**config.mk**
```make
export PLATFORM = ihp-sg13g2
export DESIGN_NAME = aoi_sweep_controller
export DESIGN_NICKNAME = d
export VERILOG_FILES = /design/src/rtl/aoi_sweep_controller.sv
export SDC_FILE = /design/constraint.sdc
export NUM_CORES = 1
export LEC_CHECK = 0
export BUFFER_PORTS_ARGS = -buffer_cell sg13g2_buf_1
export CAP_MARGIN = 30
export CORE_MARGIN = 20
export CORE_UTILIZATION = 40
export DETAILED_ROUTE_END_ITERATION = 10
export GPL_TIMING_DRIVEN = 0
export PLACE_DENSITY = 0.68
export SYNTH_ARGS = -nofsm -noshare
export SYNTH_HDL_FRONTEND = slang
export SYNTH_SLANG_ARGS = --single-unit
```
**constraint.sdc**
```tcl
create_clock -name clk -period 1.4 [get_ports clk]
set_input_delay 0.07 -clock clk [delete_from_list [all_inputs] [get_ports clk]]
set_output_delay 0.07 -clock clk [all_outputs]
set_load 0.02 [all_outputs]
```
**src/rtl/aoi_sweep_controller.sv**
```systemverilog
`default_nettype none
// ============================================================================
// Module  : aoi_sweep_controller
// Purpose : Self-test sequencer that sweeps a four-input AOI gate through all
//           16 input vectors and checks e/f/g against the golden function.
// Rev     : 1.0  initial release
// ============================================================================
module aoi_sweep_controller #(
    parameter int HOLD_CYCLES = 2,
    parameter int CNT_W       = 8
) (
    input  logic        clk,
    input  logic        reset,
    input  logic        start,
    output logic        a,
    output logic        b,
    output logic        c,
    output logic        d,
    input  logic        e,
    input  logic        f,
    input  logic        g,
    output logic        busy,
    output logic        done,
    output logic        pass,
    output logic [4:0]  err_count,
    output logic [15:0] fail_mask
);

    localparam logic [1:0] c_IDLE  = 2'd0;
    localparam logic [1:0] c_DRIVE = 2'd1;
    localparam logic [1:0] c_CHECK = 2'd2;
    localparam logic [1:0] c_DONE  = 2'd3;

    localparam logic [CNT_W-1:0] c_HOLD_LAST = CNT_W'(HOLD_CYCLES - 1);
    localparam logic [3:0]       c_LAST_VEC  = 4'hF;

    logic [1:0]       r_state;
    logic [1:0]       w_state_next;
    logic [3:0]       r_vec;
    logic [3:0]       w_vec_next;
    logic [CNT_W-1:0] r_hold;
    logic [CNT_W-1:0] w_hold_next;
    logic [4:0]       r_err;
    logic [4:0]       w_err_next;
    logic [15:0]      r_mask;
    logic [15:0]      w_mask_next;
    logic [3:0]       r_abcd;
    logic [3:0]       w_abcd_next;
    logic             r_busy;
    logic             w_busy_next;
    logic             r_done;
    logic             w_done_next;

    logic             w_launch;
    logic             w_exp_e;
    logic             w_exp_f;
    logic             w_exp_g;
    logic             w_fail;

    assign w_launch = start && ((r_state == c_IDLE) || (r_state == c_DONE));

    // Golden model evaluated on the vector currently driven onto the gate
    assign w_exp_e = r_vec[3] & r_vec[2];
    assign w_exp_f = r_vec[1] & r_vec[0];
    assign w_exp_g = ~(w_exp_e | w_exp_f);
    assign w_fail  = (e != w_exp_e) || (f != w_exp_f) || (g != w_exp_g);

    always_ff @(posedge clk) begin
        if (reset) begin
            r_state <= c_IDLE;
        end else begin
            r_state <= w_state_next;
        end
    end

    always_comb begin
        w_state_next = r_state;
        case (r_state)
            c_IDLE:  if (start) w_state_next = c_DRIVE;
            c_DRIVE: if (r_hold == c_HOLD_LAST) w_state_next = c_CHECK;
            c_CHECK: w_state_next = (r_vec == c_LAST_VEC) ? c_DONE : c_DRIVE;
            c_DONE:  if (start) w_state_next = c_DRIVE;
            default: w_state_next = c_IDLE;
        endcase
    end

    // Gate inputs and status flags are computed for the upcoming state so the
    // registered copies line up with r_state on every cycle.
    always_comb begin
        w_abcd_next = 4'h0;
        w_busy_next = 1'b0;
        w_done_next = 1'b0;
        case (w_state_next)
            c_DRIVE, c_CHECK: begin
                w_abcd_next = w_vec_next;
                w_busy_next = 1'b1;
            end
            c_DONE: begin
                w_abcd_next = 4'hF;
                w_done_next = 1'b1;
            end
            default: begin
                w_abcd_next = 4'h0;
            end
        endcase
    end

    always_comb begin
        w_vec_next  = r_vec;
        w_hold_next = '0;
        w_err_next  = r_err;
        w_mask_next = r_mask;
        if (w_launch) begin
            w_vec_next  = 4'h0;
            w_err_next  = 5'd0;
            w_mask_next = 16'h0000;
        end else if (r_state == c_DRIVE) begin
            w_hold_next = r_hold + 1'b1;
        end else if (r_state == c_CHECK) begin
            if (r_vec != c_LAST_VEC) begin
                w_vec_next = r_vec + 4'd1;
            end
            if (w_fail) begin
                w_err_next  = r_err + 5'd1;
                w_mask_next = r_mask | (16'h0001 << r_vec);
            end
        end
    end

    always_ff @(posedge clk) begin
        if (reset) begin
            r_vec  <= 4'h0;
            r_hold <= '0;
            r_err  <= 5'd0;
            r_mask <= 16'h0000;
            r_abcd <= 4'h0;
            r_busy <= 1'b0;
            r_done <= 1'b0;
        end else begin
            r_vec  <= w_vec_next;
            r_hold <= w_hold_next;
            r_err  <= w_err_next;
            r_mask <= w_mask_next;
            r_abcd <= w_abcd_next;
            r_busy <= w_busy_next;
            r_done <= w_done_next;
        end
    end

    assign {a, b, c, d} = r_abcd;
    assign busy         = r_busy;
    assign done         = r_done;
    assign pass         = r_done && (r_err == 5'd0);
    assign err_count    = r_err;
    assign fail_mask    = r_mask;

endmodule
`default_nettype wire

```
After elaboration in Yosys (flattened, before gate mapping):

Index checks and enable logic that the tools add are counted.
W data, S select, Z words.

* logic and storage cells: 53
* output and inout port bits: 28
* register bits after elaboration: 41

* $add $sub $neg: 3
* muxes and demuxes: 11
* equality and inequality tests: 12
* reduce and logical (&&, ||, !) cells: 12
* shift-type cells: 1
* bitwise gates (word level): 6

Operators with widths (count)
* $mux W4: 4
* $or A16 B16 Y16: 1
* $shl A1 B4 Y16 const A: 1
* $add A8 B1 Y8 const B: 1
* $eq A2 B2 Y1 const B: 4
* $eq A8 B1 Y1 const B: 1
* $pmux W4 S2: 1
* $mux W2: 3
* $pmux W2 S3: 1
* $reduce_or A2 Y1: 3
* $add A5 B1 Y5 const B: 1
* $logic_not A5 Y1: 1
* $add A4 B1 Y4 const B: 1
* $eq A2 B1 Y1 const B: 2
* $eq A4 B4 Y1 const B: 1
* $ne A4 B4 Y1 const B: 1
* $logic_or A1 B1 Y1: 3
* $ne A1 B1 Y1: 3
* $reduce_and A3 Y1: 1
* $reduce_or A3 Y1: 1
* $and A1 B1 Y1: 2
* $logic_and A1 B1 Y1: 2
* $logic_not A2 Y1: 1
* $mux W1: 2
* 2 further kinds: 3

Logic depth before layout (Yosys ltp):

Gate-level depths: netlist of run 1.

* word-level depth: 6
* gate-level depth with buffers: 6
* depth with buffers taken out: 5

Least setup slack after synthesis of run 1:

Ideal clock, no wire load.

* kind: register to register
* start point: register r_state[1]
* end point: register r_err[3] (netlist: err_count[3])
* required time: 1.278 ns
* setup slack: 0.342 ns
* library setup time: 0.122 ns
* path buffers: 1
* cell stages (with the launch flop): 6
* data arrival time: 0.936 ns
* cells stage by stage: dfrbpq_1 nor2b_2 buf_8 nand4_1 nor3_1 mux2_1

* word-level cells in the longest chain between the ends: 4
* elaborated cells between the ends (all ways): 9

Ends and longest elaborated chain
* start, declared: line 37 `logic [1:0] r_state;`
* start signal, assigned: line 70 `r_state <= c_IDLE;`
* start signal, assigned: line 72 `r_state <= w_state_next;`
* $eq A2 B2 Y1 / $logic_not A2 Y1 (equally long branches): line 60 `assign w_launch = start && ((r_state == c_IDLE) || (r_state == c_DONE));`
* $logic_or A1 B1 Y1: line 60
* $logic_and A1 B1 Y1: line 60
* $reduce_or A2 Y1 (no line)
* end signal, assigned: line 142 `r_err <= w_err_next;`
* end, declared: line 43 `logic [4:0] r_err;`

Several ways; a longest one is shown, not always the timed one.
A chain may end at the register's enable or synchronous reset.

Final worst setup path of run 1:

* start point: register r_state[1]
* end point: register r_mask[11] (netlist: fail_mask[11])

* word-level cells in the longest chain between the ends: 4
* elaborated cells between the ends (all ways): 9

Ends and longest elaborated chain
* $eq A2 B2 Y1 / $logic_not A2 Y1 (equally long branches): line 60
* $logic_or A1 B1 Y1: line 60
* $logic_and A1 B1 Y1: line 60
* $reduce_or A2 Y1 (no line)
* end signal, assigned: line 143 `r_mask <= w_mask_next;`
* end, declared: line 45 `logic [15:0] r_mask;`

Several ways; a longest one is shown, not always the timed one.

==> metrics.yaml, run 1 <==
status: "complete, no violations"
synth-warning-count: 1
crit_chain: "nor2b_2, nor2_1, a21o_1, buf_4, buf_2, buf_2, buf_1, nor2_1"
drt_first_pass_iters: 4
crit_buf_inv: 4
finalMaxSlewViolations: 0
start_util_pct: 42.23
grt_pass1_wl_um: 9367
metal3_length_um: 2747
critPathKind: "reg2reg"
cp_top_family: "buffers and inverters"
grt_usage_pct: 4.695
syn2layout_area_growth_pct: 21.82
drcViolationCount: 0
netlist_area_sq_mm: 0.003642
hold_violations: 0
rsz0062_at_grt: "no"
peakVddDrop_mv: 4.048
postRouteAntennaNets: 0
n_antenna_cell: 0
antenna_found_initial: 0
avgSynthCellArea_sq_um: 17.51
synth_top_cell_by_area: "dfrbpq_1"
via_count: 1577
cts_buffers: 9
placed_cell_area_sq_mm: 0.004222
gp_congestion: 0.4871
synthDistinctLibCells: 32
tap_cells: 0
grt_remaining_overflow: 0
drv_fanout: 0
die_w_um: 135.4
p_leak_nw: 271.8
max_freq_mhz: 774.3
hpwlAfterDp_um: 4611
cts_root_buf: "buf_4"
clockBufferDepth: 2
ys_seq_elements: 41
worstPathRequired_ns: 1.50
start_kind: "register"
fp.dieH_um: 135.4
viasPerCell: 5.120
htree_levels: 3
period_minus_slack_ns: 1.291
cp_max_fo: 8
setup-violations-final: 0
p_per_area_mw_per_mm2: 496.4
core_area_sq_mm: 0.008622
clock-sinks: 41
fin_area_sq_mm: 0.004436
synthDominantCellAreaShare_pct: 55.16
grt_pass1_vias: 1607
syn_inst: 208
relSlewSlack_pct: 88.16
slowest_stage: "dfrbpq_2"
fillerInstances: 527
endpoint_kind: "register"
die_area_sq_mm: 0.01834
final_layout_size_suffix_gt1_share_pct: 8.766
route.layer.metal2.wl_um: 3173
wl_metal4_um: 85
setup_tns_ns: 0
yosysMostFrequentCell: "dfrbpq_1"
clock_latency_ns: 0.23
ios: 34
synth_common_cells: "dfrbpq_1, nor2_1, a21oi_1"
grt_max_degree: 9
initialDrtViolationCount: 79
drv_cap: 0
yosysSeqAreaShare_pct: 55.16
period_share_pct: 92.24
wl_per_cell_um: 19.50
nets: 309
synth_area_leaders: "dfrbpq_1, a21oi_1, nor2_1"
ys.flop_type: "dfrbpq_1"
clock_skew_ns: 0.006816
cts_tree: "done"
arrival_ns: 1.39
num_rows: 24
clkTransAtPathRegs_ns: 0.04
cpPeakStageDelay_ns: 0.22
wl_um: 6006
hold_slack_ns: 0.07146
hp-class: "in2reg"
portBuffers: 33
worst_slew_pin_slew_ns: 0.2968
==> path summary, 6_finish.rpt <==
| check | startpoint | end | slack [ns] | cells after the start |
|---|---|---|---|---|
| hold reg to reg | fail_mask[8] | fail_mask[8] | 0.28 | 2 |
| hold / removal | reset | busy | 0.07 | 2 |
| setup reg to reg | r_state[1] | fail_mask[11] | 0.11 | 8 |
| setup / recovery | r_state[1] | fail_mask[11] | 0.11 | 8 |
==> placed cells by master, fill, tap and decap left out, types with 6 or more instances in the layout <==
cell type,netlist,layout
nor2_1,33,33
buf_4,1,11
nand3_1,6,6
dfrbpq_1,41,39
buf_1,1,43
and2_1,9,9
nand2_1,7,7
inv_1,11,18
a21oi_1,31,31
tiehi,1,41
nor2b_1,9,8
o21ai_1,8,8
==> through the flow <==
step                      power, mW  util, %  setup slack [ns]  instances
after global routing          2.272    51.45           0.02349        308
final                         2.202    51.45            0.1086        308
after floorplan               1.666        -            0.3420        248
after CTS                     2.214    51.07           0.02388        305
after global placement        1.685    48.38            0.2297        281
after detailed placement      1.688    48.97          0.007689        288
==> worst reg2reg max path, stage delays in order, from the launching register on <==
cell and delay [ns]:
dfrbpq_2 0.22, nor2b_2 0.15, nor2_1 0.07, a21o_1 0.17
buf_4 0.10, buf_2 0.11, buf_2 0.10, buf_1 0.14
nor2_1 0.09
==> metal layers <==
metal	vias up	global-route usage, %	part of all wire (%)
Metal4	0	0	1.4
Metal1	884	-	-
Metal3	16	7.842	46
Metal5	-	0	0
Metal2	677	11.35	53
==> cells by family (layout without fill, tap and decap cells) <==
logic type / count (synthesis) / in the layout / share of synthesized area, %
flops: 41 / 41 / 55.16
xor+xnor: 8 / 8 / 3.189
simple gates: 91 / 91 / 22.12
mux: 6 / 6 / 3.039
compound gates: 43 / 43 / 11.21
other cells: 1 / 41 / 0.1993
buf+inv: 18 / 78 / 5.082
==> what timing repair did <==
action / 4_1_cts / 5_1_grt
setup buffers: 1 / 3
pin swaps: 1 / 2
gates cloned: 0 / 0
endpoints found under the hold margin: 0 / 0
setup endpoints to repair: 8 / 14
hold buffers: 0 / 0
gates resized for setup: 2 / 2
==> sequential cells by signal, summed over array words and instances (netlist names) <==
register   count
r_abcd         4
done           1
r_vec          4
err_count      5
r_hold         8
busy           1
r_state        2
fail_mask     16
==> cell type report <==
cell class              instances  area [sq um]  area share [%]
repair buffers                 44         328.4           7.403
flip-flops and latches         41          2012           45.36
clock buffers                   9         130.6           2.945
tie cells                      41         297.6           6.708
multi-input cells             148          1444           32.56
clock inverters                 7         38.10          0.8589
plain buffers                   7         125.2           2.822
inverters                      11         59.88           1.350
==> where the power goes <==
group	total, mW	internal (mW)	switching, mW
sequential	1.60	1.59	0.00592
clock	0.531	0.251	0.279
combinational	0.0760	0.0259	0.0501
No activity file was read; power rests on OpenSTA's default activity.
==> inputs of run 2 (changes only) <==
- CTS_BUF_LIST: default -> sg13g2_buf_2
==> run 2 against run 1 <==
Via count up 0.76%. Setup slack got worse by 0.0045 ns. Register-to-register slack hardly changed. Clock power decreased by 22%. Final cell count decreased by 0.32%. Critical endpoint is now err_count[3]. Largest cell class unchanged. Largest power group unchanged.
==> metrics.yaml, run 2 (synthesized netlist as in run 1, its figures left out) <==
drv_cap: 0  # unchanged
clockBufferDepth: 2  # unchanged
nets: 308  # -0.32%
p_per_area_mw_per_mm2: 473.7  # -4.6%
ctsHoldBuffers: 0  # unchanged
cp_max_fo: 8  # unchanged
mostFrequentLayoutCells: "buf_1, tiehi, dfrbpq_1"
critPathKind: "reg2reg"
largest_register_ff_count: 16  # unchanged
endpoint_kind: "register"
cts_tree: "done"
grt_usage_pct: 4.729  # +0.034 points
metal3_length_um: 2747  # unchanged
cts_buffers: 9  # unchanged
worstPathRequired_ns: 1.54  # +0.04 ns
core_area_sq_mm: 0.008622  # unchanged
wl_um: 5985  # -0.35%
final_cell_count_no_fill: 307  # -0.32%
fp.dieH_um: 135.4  # unchanged
cp_top_family: "compound AO/OA/AOI/OAI gates"
slowest_stage: "dfrbpq_1"
r2r-end: "err_count[3]"
postLayoutCoreUtil_pct: 50.80  # -0.65 points
die_area_sq_mm: 0.01834  # unchanged
clock_skew_ns: 0.01248  # +0.005668 ns
crit_buf_inv: 2  # -2
hold_slack_ns: 0.03450  # -0.03696 ns
start_kind: "register"
initialDrtViolationCount: 89  # +13%
wl_metal4_um: 85  # unchanged
portBuffers: 33  # unchanged
period_minus_slack_ns: 1.296  # +0.004543 ns
start_util_pct: 42.23  # unchanged
hpwlAfterDp_um: 4611  # unchanged
grt_pass1_vias: 1606  # -0.062%
drcViolationCount: 0  # unchanged
rrSetupSlack_ns: 0.10  # about the same
reg2reg_from: "r_vec[2]"
antenna_found_initial: 0  # unchanged
via_count: 1589  # +0.76%
peakVddDrop_mv: 3.763  # -7.0%
hold_violations: 0  # unchanged
status: "complete, no violations"
final_layout_size_suffix_gt1_share_pct: 8.795  # +0.029 points
setup-violations-final: 0  # unchanged
max_freq_mhz: 771.6  # -0.35%
grt_pass1_wl_um: 9381  # +0.15%
p_leak_nw: 273.5  # +0.61%
worst_slew_pin_slew_ns: 0.2837  # -0.01308 ns
period_share_pct: 92.57  # +0.32 points
cpPeakStageDelay_ns: 0.20  # -0.02 ns
postRouteAntennaNets: 0  # unchanged
dp_cells: 288  # unchanged
whs_endpoint: "busy"
crit_chain: "buf_8, buf_1, a21oi_1, o21ai_1, a21oi_2, nor3_1, mux2_1"
grt_max_degree: 9  # unchanged
ios: 34  # unchanged
viasPerCell: 5.176  # +1.1%
drt_first_pass_iters: 4  # unchanged
gp_congestion: 0.4871  # unchanged
n_antenna_cell: 0  # unchanged
cts_root_buf: "buf_2"
setup_tns_ns: 0  # unchanged
die_w_um: 135.4  # unchanged
finalMaxSlewViolations: 0  # unchanged
rsz0062_at_grt: "no"
syn2layout_area_growth_pct: 20.28
final_common_cell: "buf_1"
num_rows: 24  # unchanged
hp-start: "reset"
hp-class: "in2reg"
grt_remaining_overflow: 0  # unchanged
relSlewSlack_pct: 88.69  # +0.52 points
clock_latency_ns: 0.26  # +0.03 ns
clkTransAtPathRegs_ns: 0.06  # +0.02 ns
route.layer.metal2.wl_um: 3152  # -0.66%
reg2reg_depth: 7  # -1
tap_cells: 0  # unchanged
wl_per_cell_um: 19.50  # about the same
clock-sinks: 41  # unchanged
arrival_ns: 1.44  # +0.05 ns
holdPathStages: 2  # unchanged
drv_fanout: 0  # unchanged
htree_levels: 3  # unchanged
==> run 2: changes by cell type in the layout (fill, tap and decap cells not counted), sizes merged <==
cell / delta
buf: -1
==> run 2: where the power goes <==
part | switching, mW | internal, mW
logic | 0.0497 | 0.0258
clock network | 0.272 | 0.142
registers | 0.00588 | 1.58
total | 0.328 | 1.75
==> run 2: worst register-to-register path, delay by kind of cell, from the launching register on <==
kind / cells / stage delay (ns)
mux: 1 / 0.19
simple gates: 1 / 0.14
compound gates: 3 / 0.42
buf+inv: 2 / 0.24
flops: 1 / 0.20
==> run 2: worst max-delay path by stage <==
stage / from / end / slack [ns] / cells past startpoint
floorplan: r_state[1] / err_count[3] / 0.34 / 5
global placement: r_vec[1] / r_abcd[0] / 0.23 / 5
detailed placement: r_state[0] / fail_mask[11] / 0.008 / 8
CTS: r_state[1] / err_count[3] / 0.02 / 6
global route: r_state[1] / fail_mask[2] / 0.02 / 8
finish: r_vec[2] / err_count[3] / 0.10 / 7
==> run 2: per-stage QoR <==
step,power (mW),instance area (sq um),worst slack (ns)
final,2.075,4380,0.1040
after detailed placement,1.688,4222,0.007689
after global routing,2.142,4380,0.01696
after floorplan,1.666,3932,0.3420
after CTS,2.084,4355,0.02060
after global placement,1.685,4171,0.2297
==> run 2: final cells by class <==
type / count / area (sq um)
buffer: 7 / 125.2
clock buffer: 9 / 81.65
clock inverter: 7 / 38.10
fill: 531 / 4242
inverter: 11 / 59.88
multi-input combinational: 148 / 1444
sequential: 41 / 2012
tie: 41 / 297.6
timing repair buffer: 43 / 321.1
==> run 2: routing by layer <==
metal | global-route usage [%] | part of all wire [%]
Metal5 | 0 | 0
Metal4 | 0 | 1.4
Metal3 | 7.842 | 46
Metal2 | 11.51 | 53
==> run 2: timing repair <==
| item | CTS | global route |
|---|---|---|
| pin swaps | 1 | 2 |
| setup endpoints to repair | 8 | 14 |
| cloned | 0 | 0 |
| setup buffers | 1 | 2 |
| gates resized for setup | 2 | 2 |
